File: config.mk
export PLATFORM = ihp-sg13g2
export DESIGN_NAME = bcd_cascade_counter
export DESIGN_NICKNAME = d
export VERILOG_FILES = /design/src/rtl/bcd_cascade_counter.sv
export SDC_FILE = /design/constraint.sdc
export NUM_CORES = 1
export LEC_CHECK = 0
export BUFFER_PORTS_ARGS = -buffer_cell sg13g2_buf_2
export CAP_MARGIN = 20
export CORE_MARGIN = 24
export CORE_UTILIZATION = 53
export DETAILED_ROUTE_END_ITERATION = 8
export PLACE_DENSITY = 0.73
export REMOVE_ABC_BUFFERS = 1
export SYNTH_ARGS = -nofsm -noshare
export SYNTH_HDL_FRONTEND = slang
export SYNTH_SLANG_ARGS = --single-unit
File: constraint.sdc
create_clock -name clk -period 6.4 [get_ports clk]
set_input_delay 1.28 -clock clk [delete_from_list [all_inputs] [get_ports clk]]
set_output_delay 1.28 -clock clk [all_outputs]
set_load 0.03 [all_outputs]
File: src/rtl/bcd_cascade_counter.sv
// bcd_cascade_counter
//   Multi-digit radix-RADIX up/down counter. The digits sit in one packed
//   register and carries/borrows ripple between them within a single cycle.
//   Supports wrap, saturate-at-full-scale and saturate-at-limit modes. It also
//   has a step size, a synchronous parallel load and carry/borrow pulses, so
//   several instances can be chained.
//
// Ports
//   clk          in   rising-edge system clock
//   reset        in   asynchronous active-high reset
//   inc          in   count trigger (level, one step per clock)
//   up_down_sel  in   0 = up, 1 = down
//   step         in   step applied at digit 0 (>= RADIX treated as RADIX-1)
//   carry_in     in   cascade input, one extra unit in the current direction
//   mode         in   00 wrap, 01/11 saturate at full scale, 10 saturate at limit
//   limit        in   packed limit digits (digit 0 in LSBs), clamped per digit
//   load         in   synchronous load of load_val
//   load_val     in   packed load digits, clamped per digit
//   cnt_out      out  registered counter value
//   carry_out    out  registered one-cycle pulse on up-wrap
//   borrow_out   out  registered one-cycle pulse on down-wrap
//   at_limit     out  cnt equals the active ceiling (combinational)
//   is_zero      out  cnt equals zero (combinational)
module bcd_cascade_counter #(
  parameter int DIGITS = 4,
  parameter int RADIX  = 10,
  parameter int DW     = 4
) (
  input  logic                 clk,
  input  logic                 reset,
  input  logic                 inc,
  input  logic                 up_down_sel,
  input  logic [DW-1:0]        step,
  input  logic                 carry_in,
  input  logic [1:0]           mode,
  input  logic [DIGITS*DW-1:0] limit,
  input  logic                 load,
  input  logic [DIGITS*DW-1:0] load_val,
  output logic [DIGITS*DW-1:0] cnt_out,
  output logic                 carry_out,
  output logic                 borrow_out,
  output logic                 at_limit,
  output logic                 is_zero
);

  localparam int              W    = DIGITS * DW;
  localparam logic [DW-1:0]   DMAX = DW'(RADIX - 1);
  localparam logic [4:0]      RAD5 = 5'(RADIX);

  // Every digit at RADIX-1, i.e. the full-scale value.
  function automatic logic [W-1:0] fill_max();
    logic [W-1:0] r;
    r = '0;
    for (int i = 0; i < DIGITS; i++) begin
      r[i*DW +: DW] = DMAX;
    end
    return r;
  endfunction

  localparam logic [W-1:0] FS_VAL = fill_max();

  // Clamp each digit of a packed value to RADIX-1.
  function automatic logic [W-1:0] clamp_digits(input logic [W-1:0] v);
    logic [W-1:0] r;
    r = v;
    for (int i = 0; i < DIGITS; i++) begin
      if (v[i*DW +: DW] > DMAX) begin
        r[i*DW +: DW] = DMAX;
      end else begin
        r[i*DW +: DW] = v[i*DW +: DW];
      end
    end
    return r;
  endfunction

  // Ripple add of amt (0..RADIX) into digit 0; MSB of result is the overflow.
  // A digit plus an incoming carry never reaches 2*RADIX, so one subtraction
  // of RADIX per digit is enough.
  function automatic logic [W:0] add_amt(input logic [W-1:0] a, input logic [4:0] amt);
    logic [W-1:0] r;
    logic [4:0]   c;
    logic [4:0]   s;
    r = '0;
    c = amt;
    for (int i = 0; i < DIGITS; i++) begin
      s = 5'(a[i*DW +: DW]) + c;
      if (s >= RAD5) begin
        r[i*DW +: DW] = DW'(s - RAD5);
        c = 5'd1;
      end else begin
        r[i*DW +: DW] = DW'(s);
        c = 5'd0;
      end
    end
    return {c[0], r};
  endfunction

  // Ripple subtract of amt (0..RADIX) from digit 0; MSB of result is the underflow.
  function automatic logic [W:0] sub_amt(input logic [W-1:0] a, input logic [4:0] amt);
    logic [W-1:0] r;
    logic [4:0]   b;
    logic [4:0]   d;
    r = '0;
    b = amt;
    for (int i = 0; i < DIGITS; i++) begin
      d = 5'(a[i*DW +: DW]);
      if (b > d) begin
        r[i*DW +: DW] = DW'(d + RAD5 - b);
        b = 5'd1;
      end else begin
        r[i*DW +: DW] = DW'(d - b);
        b = 5'd0;
      end
    end
    return {b[0], r};
  endfunction

  logic [W-1:0] cnt_r;
  logic         carry_r;
  logic         borrow_r;

  logic [W-1:0] cnt_nxt_s;
  logic         carry_nxt_s;
  logic         borrow_nxt_s;
  logic [W-1:0] lim_s;
  logic [W-1:0] load_cl_s;
  logic [DW-1:0] step_cl_s;
  logic [4:0]   amt_s;
  logic [W:0]   sum_s;
  logic [W:0]   diff_s;
  logic [W-1:0] floor_s;

  // Operand conditioning: clamp digits/step and form the per-cycle amount.
  // Packed digits compare numerically because every digit is below RADIX.
  always_comb begin
    lim_s     = clamp_digits(limit);
    load_cl_s = clamp_digits(load_val);
    if (step > DMAX) begin
      step_cl_s = DMAX;
    end else begin
      step_cl_s = step;
    end
    amt_s  = (inc ? 5'(step_cl_s) : 5'd0) + (carry_in ? 5'd1 : 5'd0);
    sum_s  = add_amt(cnt_r, amt_s);
    diff_s = sub_amt(cnt_r, amt_s);
  end

  // Next-state selection: load > count > clamp > hold.
  always_comb begin
    cnt_nxt_s    = cnt_r;
    carry_nxt_s  = 1'b0;
    borrow_nxt_s = 1'b0;
    floor_s      = diff_s[W] ? '0 : diff_s[W-1:0];
    if (load) begin
      cnt_nxt_s = load_cl_s;
    end else if (amt_s != 5'd0) begin
      if (!up_down_sel) begin
        case (mode)
          2'b00: begin
            cnt_nxt_s   = sum_s[W-1:0];
            carry_nxt_s = sum_s[W];
          end
          2'b10: begin
            // An overflowing sum is above FS, hence above any limit.
            if (sum_s[W] || (sum_s[W-1:0] > lim_s)) begin
              cnt_nxt_s = lim_s;
            end else begin
              cnt_nxt_s = sum_s[W-1:0];
            end
          end
          default: begin
            cnt_nxt_s = sum_s[W] ? FS_VAL : sum_s[W-1:0];
          end
        endcase
      end else begin
        case (mode)
          2'b00: begin
            cnt_nxt_s    = diff_s[W-1:0];
            borrow_nxt_s = diff_s[W];
          end
          2'b10: begin
            cnt_nxt_s = (floor_s > lim_s) ? lim_s : floor_s;
          end
          default: begin
            cnt_nxt_s = floor_s;
          end
        endcase
      end
    end else if ((mode == 2'b10) && (cnt_r > lim_s)) begin
      cnt_nxt_s = lim_s;
    end else begin
      cnt_nxt_s = cnt_r;
    end
  end

  // State register with asynchronous reset.
  always_ff @(posedge clk or posedge reset) begin
    if (reset) begin
      cnt_r    <= '0;
      carry_r  <= 1'b0;
      borrow_r <= 1'b0;
    end else begin
      cnt_r    <= cnt_nxt_s;
      carry_r  <= carry_nxt_s;
      borrow_r <= borrow_nxt_s;
    end
  end

  // Output mapping; status flags follow the current mode/limit directly.
  always_comb begin
    cnt_out    = cnt_r;
    carry_out  = carry_r;
    borrow_out = borrow_r;
    at_limit   = (cnt_r == ((mode == 2'b10) ? lim_s : FS_VAL));
    is_zero    = (cnt_r == '0);
  end

endmodule

==> impl_metrics.json, run 1 <==
{
  "timing.fmax_mhz": 195,
  "synth_top_cell_by_area": "o21ai_1",
  "setup_tns_ns": 0,
  "vias": 7858,
  "area_delta_synth_final_pct": -1.02,
  "cts_resized": 0,
  "design_area_um2": 10600,
  "diodes": 0,
  "synth-simple-area-share_pct": 36.3,
  "synth_cells": 976,
  "drtAntennaViolNets": 0,
  "p_per_area_nw_per_um2": 89.1,
  "grt_pass1_vias": 7298,
  "drv_slew": 0,
  "start_util_pct": 55.4,
  "synthMuxAreaShare_pct": 5.54,
  "wire_per_inst_um": 31.1,
  "core_um2": 19300,
  "clkSinkCount": 18,
  "rsz0062_at_grt": "false",
  "most-common-layout-cells": "112 x nor2_1, 111 x o21ai_1, 96 x nand2_1",
  "max_stage_delay_ns": 0.35,
  "synth_xor_area_share_pct": 3.67,
  "h-tree-depth": 2,
  "first_iter_violations": 952,
  "syn_area_um2": 10700,
  "crit_chain": "buf_2 > nor2_2 > a221oi_1 > buf_1 > a21o_1 > buf_1 > a221oi_1 > or2_1 > a22oi_1 > buf_1 > buf_1 > nand2_2 > a221oi_1 > nand2_1 > a221oi_1 > a21oi_1 > nor4_2 > nand2_2 > buf_1 > mux2_2 > nand2_1 > a221oi_1",
  "ys_warn_count": 1,
  "cpMaxStageDelayCell": "nor4_2",
  "io_pins": 64,
  "rows": 36,
  "synth_compound_area_share_pct": 31.3,
  "crit_family": "compound AO/OA/AOI/OAI gates",
  "multiInputGateArea_um2": 8210,
  "drive_above_1_share_pct": 11.1,
  "die_h_um": 190,
  "fp.dieW_um": 190,
  "io_buffers": 63,
  "seq_area_frac_synth_pct": 8.26,
  "period_share_pct": 80.3,
  "critPathMaxFanout": 8,
  "final_cells": 1006,
  "synth.avg_cell_area_um2": 10.9,
  "clk_latency_ns": 0.15,
  "postCtsSetupBuffers": 0,
  "final_common_cell": "nor2_1",
  "place_area_um2": 10400,
  "die_area_um2": 36100,
  "grt_usage_pct": 11.3,
  "synthFlopType": "dfrbpq_1",
  "dr.pass1.iters": 5,
  "ys_ff_latch": 18,
  "required_ns": 6.40,
  "worstSetupStartpointType": "input pin",
  "clk_pin_slew_ns": 0.03,
  "grt_overflow_total": 0,
  "cts_tree": "done",
  "leakage_nw": 570,
  "dp.cells": 999,
  "relSlewSlack_pct": 75.9,
  "regArea_um2": 882,
  "power_w": 0.000941,
  "drcViolationCount": 0,
  "finalSetupViolCount": 0,
  "ir_drop_mv": 1.78,
  "grt_max_degree": 9,
  "numCtsBuffers": 5,
  "via_per_inst": 7.81,
  "grt_antenna_before_repair": 0,
  "finalNetCount": 1050,
  "cts_hold_buffers": 0,
  "critPathBufInv": 6,
  "yosysUniqueCellTypes": 41,
  "tightest_slew_ns": 0.604,
  "finClkSkew_ns": 0.00681,
  "wl_mm": 31.3,
  "dpl.hpwl_mm": 25.2,
  "globalplace.congestion": 0.576,
  "final.min_clock_period_ns": 5.14,
  "hold_class": "reg -> reg",
  "clockBufferDepth": 2,
  "hold_viol_final": 0,
  "arrival_ns": 5.14,
  "maxCapViolCount": 0,
  "yosys.area.top_type_share_pct": 9.44,
  "drv_fanout": 0,
  "path_class": "in -> reg",
  "grt_first_pass_wirelength_mm": 48.6,
  "synth.top_cells.by_area": "o21ai_1 9.4%, a221oi_1 8.6%, dfrbpq_1 8.3%",
  "taps": 0,
  "final_util_pct": 54.8,
  "outcome": "finished clean",
  "cp-end-kind": "register",
  "synth_comb_area_leader": "simple AND/OR/NAND/NOR gates",
  "fillers": 1235,
  "cts-root-buf": "buf_8"
}
## state kept, by name, indices dropped and copies added, names as in the netlist
name        flops
cnt_out        16
borrow_out      1
carry_out       1
## metrics by stage
stage          worst slack [ns]  hold WS, ns
4_1_cts                    1.40        0.422
3_5_place_dp               1.23        0.418
6_report                   1.26        0.420
5_1_grt                   0.915        0.454
2_1_floorplan              1.72        0.465
3_3_place_gp               1.37        0.394
## tightest hold or removal path, stage by stage (launching register included)
cell      delay (ns)
dfrbpq_1        0.21
a21oi_1         0.09
a221oi_1        0.08
## power by group
part / switching (W) / total [W] / internal (W)
clock network: 0.0000414 / 0.000100 / 0.0000587
logic: 0.000424 / 0.000647 / 0.000223
registers: 0.0000222 / 0.000194 / 0.000171
total: 0.000487 / 0.000941 / 0.000453
## synthesized netlist by cell type (18+ instances only)
cell / n
a21o_1: 24
a21oi_1: 73
a221oi_1: 63
a22oi_1: 34
and2_1: 18
buf_1: 64
buf_8: 24
dfrbpq_1: 18
inv_1: 40
mux2_1: 26
nand2_1: 96
nand3_1: 23
nand4_1: 22
nor2_1: 112
nor2b_1: 18
nor3_1: 47
nor4_1: 19
o21ai_1: 111
xnor2_1: 25
## layer usage
metal / up-vias / GRT usage [%] / wire [um]
Metal1: 3576 / - / -
Metal2: 3607 / 26.0 / 12900
Metal3: 608 / 19.0 / 14500
Metal4: 67 / 0.517 / 3160
Metal5: - / 0.515 / 748
## worst paths after layout
kind	depth (start not counted)	slack [ns]	endpoint	from
worst max-delay path	22	1.26	cnt_out[2]	step[0]
worst min-delay path	2	0.42	cnt_out[10]	cnt_out[10]
worst max register to register	19	2.50	cnt_out[2]	cnt_out[0]
worst min register to register	2	0.42	cnt_out[10]	cnt_out[10]
max in group asynchronous	3	4.62	cnt_out[1]	reset
min in group asynchronous	2	1.40	cnt_out[0]	reset
## area by class of cell
| cell class | instances | area share, % |
|---|---|---|
| clock buffer | 5 | 1.12 |
| clock inverter | 2 | 0.103 |
| inverter | 48 | 2.68 |
| multi-input combinational | 802 | 77.7 |
| sequential | 18 | 8.35 |
| timing repair buffer | 131 | 10.1 |
## kinds of logic (layout without fill, tap and decap cells)
group	count (synthesis)	count (layout)
buffers and inverters	156	186
flip-flops	18	18
XOR/XNOR	27	27
multiplexers	32	32
AO/OA/AOI/OAI	311	311
AND/OR/NAND/NOR	432	432
No activity file was read; power rests on OpenSTA's default activity.
==> inputs of run 2 (changes only) <==
--- a/config.mk
+++ b/config.mk
@@ -10,7 +10,7 @@
 export CORE_MARGIN = 24
 export CORE_UTILIZATION = 53
 export DETAILED_ROUTE_END_ITERATION = 8
-export PLACE_DENSITY = 0.73
+export PLACE_DENSITY = 0.76
 export REMOVE_ABC_BUFFERS = 1
 export SYNTH_ARGS = -nofsm -noshare
 export SYNTH_HDL_FRONTEND = slang
==> constraint.sdc (replaced) <==
create_clock -name clk -period 4.28 [get_ports clk]
set_input_delay 0.856 -clock clk [delete_from_list [all_inputs] [get_ports clk]]
set_output_delay 0.856 -clock clk [all_outputs]
set_load 0.03 [all_outputs]
==> run 2 against run 1 <==
Cell count up 2.3%. Combinational power up 54%. Clock-buffer cell count unchanged. Worst hold slack worse by 0.019 ns. Global-route usage down 0.054 points. Register-to-register slack worse by 1.6 ns. Sequential share of layout area down 0.16 points. Via count up 0.19%. Sequential power up 49%. Critical path depth down 3. Non-clock buffer count up 23. Critical endpoint is now cnt_out[10].
==> impl_metrics.json, run 2 (synthesis gave the netlist of run 1 again) <==
{
  "dpl.hpwl_mm": 25.6,
  "dr.pass1.iters": 5,
  "holdCritStartpoint": "cnt_out[15]",
  "p_per_area_nw_per_um2": 133,
  "io_pins": 64,
  "wire_per_inst_um": 30.7,
  "place_area_um2": 10600,
  "vias": 7873,
  "relSlewSlack_pct": 82.5,
  "finalNetCount": 1073,
  "grt_antenna_before_repair": 0,
  "first_iter_violations": 906,
  "period_share_pct": 95.0,
  "grt_max_degree": 9,
  "required_ns": 4.29,
  "cts-root-buf": "buf_8",
  "finClkSkew_ns": 0.00581,
  "fp.dieW_um": 190,
  "cts_tree": "done",
  "grt_first_pass_wirelength_mm": 48.1,
  "start_util_pct": 55.4,
  "cp-end-kind": "register",
  "grt_pass1_vias": 7309,
  "hold_class": "reg -> reg",
  "rr_startpoint": "cnt_out[0]",
  "clk_pin_slew_ns": 0.03,
  "numCtsBuffers": 5,
  "drcViolationCount": 0,
  "grt_usage_pct": 11.3,
  "io_buffers": 63,
  "ir_drop_mv": 1.86,
  "largest_reg_flops": 16,
  "worstHoldPathCells": 1,
  "final_cells": 1029,
  "tightest_slew_ns": 0.438,
  "worstSetupStartpointType": "input pin",
  "via_per_inst": 7.65,
  "most-common-layout-cells": "112 x nor2_1, 111 x o21ai_1, 96 x nand2_1",
  "reg2reg_depth": 18,
  "h-tree-depth": 2,
  "r2r_slack_ns": 0.89,
  "hold-path-endpoint": "cnt_out[15]",
  "outcome": "finished clean",
  "leakage_nw": 565,
  "globalplace.congestion": 0.565,
  "cts_hold_buffers": 0,
  "timing.fmax_mhz": 246,
  "final.min_clock_period_ns": 4.07,
  "finalSetupViolCount": 0,
  "clkSinkCount": 18,
  "hold_viol_final": 0,
  "area_delta_synth_final_pct": 0.952,
  "grt_overflow_total": 0,
  "wl_mm": 31.5,
  "final_common_cell": "nor2_1",
  "taps": 0,
  "r2r-end": "cnt_out[10]",
  "design_area_um2": 10800,
  "die_h_um": 190,
  "power_w": 0.00143,
  "diodes": 0,
  "rsz0062_at_grt": "false",
  "drv_fanout": 0,
  "clockBufferDepth": 2,
  "arrival_ns": 4.08,
  "drv_slew": 0,
  "drtAntennaViolNets": 0,
  "maxCapViolCount": 0,
  "dp.cells": 1019,
  "drive_above_1_share_pct": 11.5,
  "path_class": "in -> reg",
  "die_area_um2": 36100,
  "rows": 36,
  "setup_tns_ns": 0,
  "critPathMaxFanout": 7,
  "clk_latency_ns": 0.15,
  "core_um2": 19300
}
[run 2: changes by cell type in the layout (fill, tap and decap cells not counted)]
cell	before	now
a21oi_2	6	7
buf_2	63	66
buf_8	5	7
buf_1	68	86
a21oi_1	73	72
[run 2: critical path: stages]
cell,delay (ns)
buf_2,0.10
nand3_1,0.20
xnor2_1,0.20
nand3_1,0.17
a221oi_1,0.31
or2_1,0.23
buf_1,0.18
o21ai_1,0.11
a21oi_1,0.21
a21o_1,0.16
nand4_1,0.16
or4_2,0.29
nor4_1,0.19
nor4_2,0.10
buf_1,0.16
a21o_1,0.16
o21ai_1,0.06
a221oi_1,0.12
a221oi_1,0.10
[run 2: final cells by class]
class / count / area [um^2]
Inverter: 48 / 283
Timing Repair Buffer: 154 / 1270
Clock inverter: 2 / 10.9
Fill cell: 1188 / 8490
Sequential cell: 18 / 882
Multi-Input combinational cell: 802 / 8210
Clock buffer: 5 / 118
[run 2: how the worst max path moves through the flow]
stage / from / to / slack (ns)
floorplan: step[3] / cnt_out[6] / 0.02
global placement: step[0] / cnt_out[13] / 0.20
detailed placement: step[0] / cnt_out[10] / 0.11
CTS: step[0] / cnt_out[10] / 0.26
global route: step[0] / cnt_out[12] / 0.003
finish: step[1] / cnt_out[10] / 0.21
[run 2: power breakdown]
part           internal (W)  total [W]  switching [W]
registers          0.000256   0.000290      0.0000338
logic              0.000354   0.000994       0.000640
clock network     0.0000877   0.000150      0.0000617
total              0.000698    0.00143       0.000736
[run 2: what timing repair did]
item	in CTS	in global routing
gates resized for setup	0	1
setup buffers	0	3
setup endpoints to repair	0	5
[run 2: metal layers]
metal / vias to the layer above / GRT usage, % / wire length (um)
Metal1: 3632 / - / -
Metal2: 3635 / 25.3 / 12900
Metal3: 568 / 19.8 / 15200
Metal4: 38 / 0.603 / 3150
Metal5: - / 0 / 260
[run 2: stage by stage]
| stage | util [%] | setup slack [ns] | hold slack (ns) |
|---|---|---|---|
| floorplan | - | 0.0209 | 0.465 |
| global placement | 55.1 | 0.199 | 0.390 |
| detailed placement | 55.1 | 0.113 | 0.390 |
| CTS | 55.8 | 0.263 | 0.398 |
| global route | 55.9 | 0.00327 | 0.420 |
| finish | 55.9 | 0.212 | 0.401 |
==> inputs of run 3 (changes only) <==
--- a/config.mk
+++ b/config.mk
@@ -8,9 +8,9 @@
 export BUFFER_PORTS_ARGS = -buffer_cell sg13g2_buf_2
 export CAP_MARGIN = 20
 export CORE_MARGIN = 24
-export CORE_UTILIZATION = 53
+export CORE_UTILIZATION = 55
 export DETAILED_ROUTE_END_ITERATION = 8
-export PLACE_DENSITY = 0.76
+export PLACE_DENSITY = 0.75
 export REMOVE_ABC_BUFFERS = 1
 export SYNTH_ARGS = -nofsm -noshare
 export SYNTH_HDL_FRONTEND = slang
==> constraint.sdc (replaced) <==
create_clock -name clk -period 4.8 [get_ports clk]
set_input_delay 0.96 -clock clk [delete_from_list [all_inputs] [get_ports clk]]
set_output_delay 0.96 -clock clk [all_outputs]
set_load 0.03 [all_outputs]
==> run 3 against run 2 <==
Sequential share of layout area rose by 0.072 points. Cell area fell by 0.88%. Clock-buffer cell count did not move. Register-to-register slack improved by 0.36 ns. Utilization rose by 0.47 points. Sequential cell count did not move. Non-clock buffer count fell by 9. Critical endpoint is now cnt_out[12]. Largest power group unchanged. Highest routed layer unchanged.
==> impl_metrics.json, run 3 (synthesis gave the netlist of run 1 again) <==
{
  "taps": 0,
  "grt_max_degree": 9,
  "drv_fanout": 0,
  "vias": 7775,
  "timing.fmax_mhz": 220,
  "finalSetupViolCount": 0,
  "die_h_um": 187,
  "grt_busiest_layer": "Metal2",
  "wire_per_inst_um": 30.0,
  "rsz0062_at_grt": "false",
  "via_per_inst": 7.62,
  "finClkSkew_ns": 0.00701,
  "grt_pass1_vias": 7218,
  "diodes": 0,
  "clkSinkCount": 18,
  "leakage_nw": 544,
  "area_delta_synth_final_pct": 0.0682,
  "grt_use_metal2_pct": 25.3,
  "globalplace.congestion": 0.560,
  "reg2reg_depth": 17,
  "maxCapViolCount": 0,
  "fillers": 1185,
  "io_buffers": 63,
  "cp-end-kind": "register",
  "first_iter_violations": 980,
  "worstHoldPathCells": 2,
  "final.min_clock_period_ns": 4.54,
  "core_um2": 18900,
  "dp.cells": 1009,
  "metal3_usage_pct": 18.9,
  "drv_slew": 0,
  "ir_drop_mv": 4.66,
  "period_share_pct": 94.6,
  "cts-root-buf": "buf_8",
  "largest_reg_flops": 16,
  "arrival_ns": 4.55,
  "start_util_pct": 56.4,
  "clk_pin_slew_ns": 0.03,
  "grt_overflow_total": 0,
  "cts_hold_buffers": 0,
  "grt_antenna_before_repair": 0,
  "p_per_area_nw_per_um2": 118,
  "clockBufferDepth": 2,
  "finalNetCount": 1064,
  "io_pins": 64,
  "wl_mm": 30.6,
  "drcViolationCount": 0,
  "fp.dieW_um": 187,
  "drtAntennaViolNets": 0,
  "dr.pass1.iters": 5,
  "use_metal4_pct": 0.696,
  "outcome": "finished clean",
  "cts_tree": "done",
  "regArea_um2": 882,
  "clk_latency_ns": 0.15,
  "dpl.hpwl_mm": 24.9,
  "final_util_pct": 56.4,
  "most-common-layout-cells": "111 x o21ai_1, 111 x nor2_1, 96 x nand2_1",
  "drive_above_1_share_pct": 11.4,
  "final_cells": 1020,
  "fin_ws_ns": 0.259,
  "power_w": 0.00126,
  "h-tree-depth": 2,
  "path_class": "in -> reg",
  "multiInputGateArea_um2": 8210,
  "grt_first_pass_wirelength_mm": 47.1,
  "rows": 36,
  "grt_usage_pct": 11.1,
  "die_area_um2": 35100,
  "critPathMaxFanout": 8,
  "setup_tns_ns": 0,
  "worstSetupStartpointType": "input pin",
  "hold_class": "reg -> reg",
  "required_ns": 4.81,
  "hold_viol_final": 0,
  "tightest_slew_ns": 0.467,
  "numCtsBuffers": 5,
  "relSlewSlack_pct": 81.4,
  "place_ws_ns": 0.0795
}
==> run 3: area by class of cell <==
type	count	share of cell area (%)
Multi-Input combinational cell	802	76.9
Clock inverter	2	0.102
Clock buffer	5	1.10
Inverter	48	2.65
Timing Repair Buffer	145	11.0
Sequential cell	18	8.26
==> run 3: stage by stage <==
stage | area [um^2] | hold WS (ns)
after detailed placement | 10500 | 0.420
after floorplan | 9370 | 0.465
after global routing | 10700 | 0.449
after global placement | 10500 | 0.422
after CTS | 10600 | 0.425
final | 10700 | 0.418
==> run 3: routing by layer <==
layer,up-vias,wire length [um],share of wire [%]
Metal5,-,333,1.1
Metal4,41,3220,11
Metal3,577,14300,47
Metal2,3550,12800,42
Metal1,3607,-,-
==> run 3: final timing paths <==
path	startpoint	to	slack, ns
setup / recovery	step[2]	cnt_out[12]	0.26
hold / removal	cnt_out[10]	cnt_out[10]	0.42
setup reg to reg	cnt_out[1]	cnt_out[6]	1.25
hold reg to reg	cnt_out[10]	cnt_out[10]	0.42
max in group asynchronous	reset	cnt_out[10]	3.08
min in group asynchronous	reset	cnt_out[3]	1.10
==> run 3: critical path: stages <==
cell and delay, ns:
buf_2 0.10, inv_1 0.07, a221oi_1 0.35, a21o_1 0.21, buf_1 0.16, nand3_1 0.19
a21oi_1 0.26, nor2_1 0.18, a221oi_1 0.28, xnor2_1 0.27, mux2_1 0.21, a221oi_1 0.19
a221oi_1 0.13, o21ai_1 0.16, buf_2 0.15, buf_1 0.17, mux2_1 0.19, nor2_1 0.06
o21ai_1 0.11, o21ai_1 0.12
==> run 3: repair_timing <==
| action | 4_1_cts | 5_1_grt |
|---|---|---|
| setup buffers | 0 | 4 |
| endpoints found under the setup margin | 0 | 8 |
| resized for setup | 0 | 1 |
==> run 3: where the power goes <==
group / internal, W / switching [W]
logic: 0.000309 / 0.000563
registers: 0.000228 / 0.0000286
clock network: 0.0000781 / 0.0000506
total: 0.000615 / 0.000642
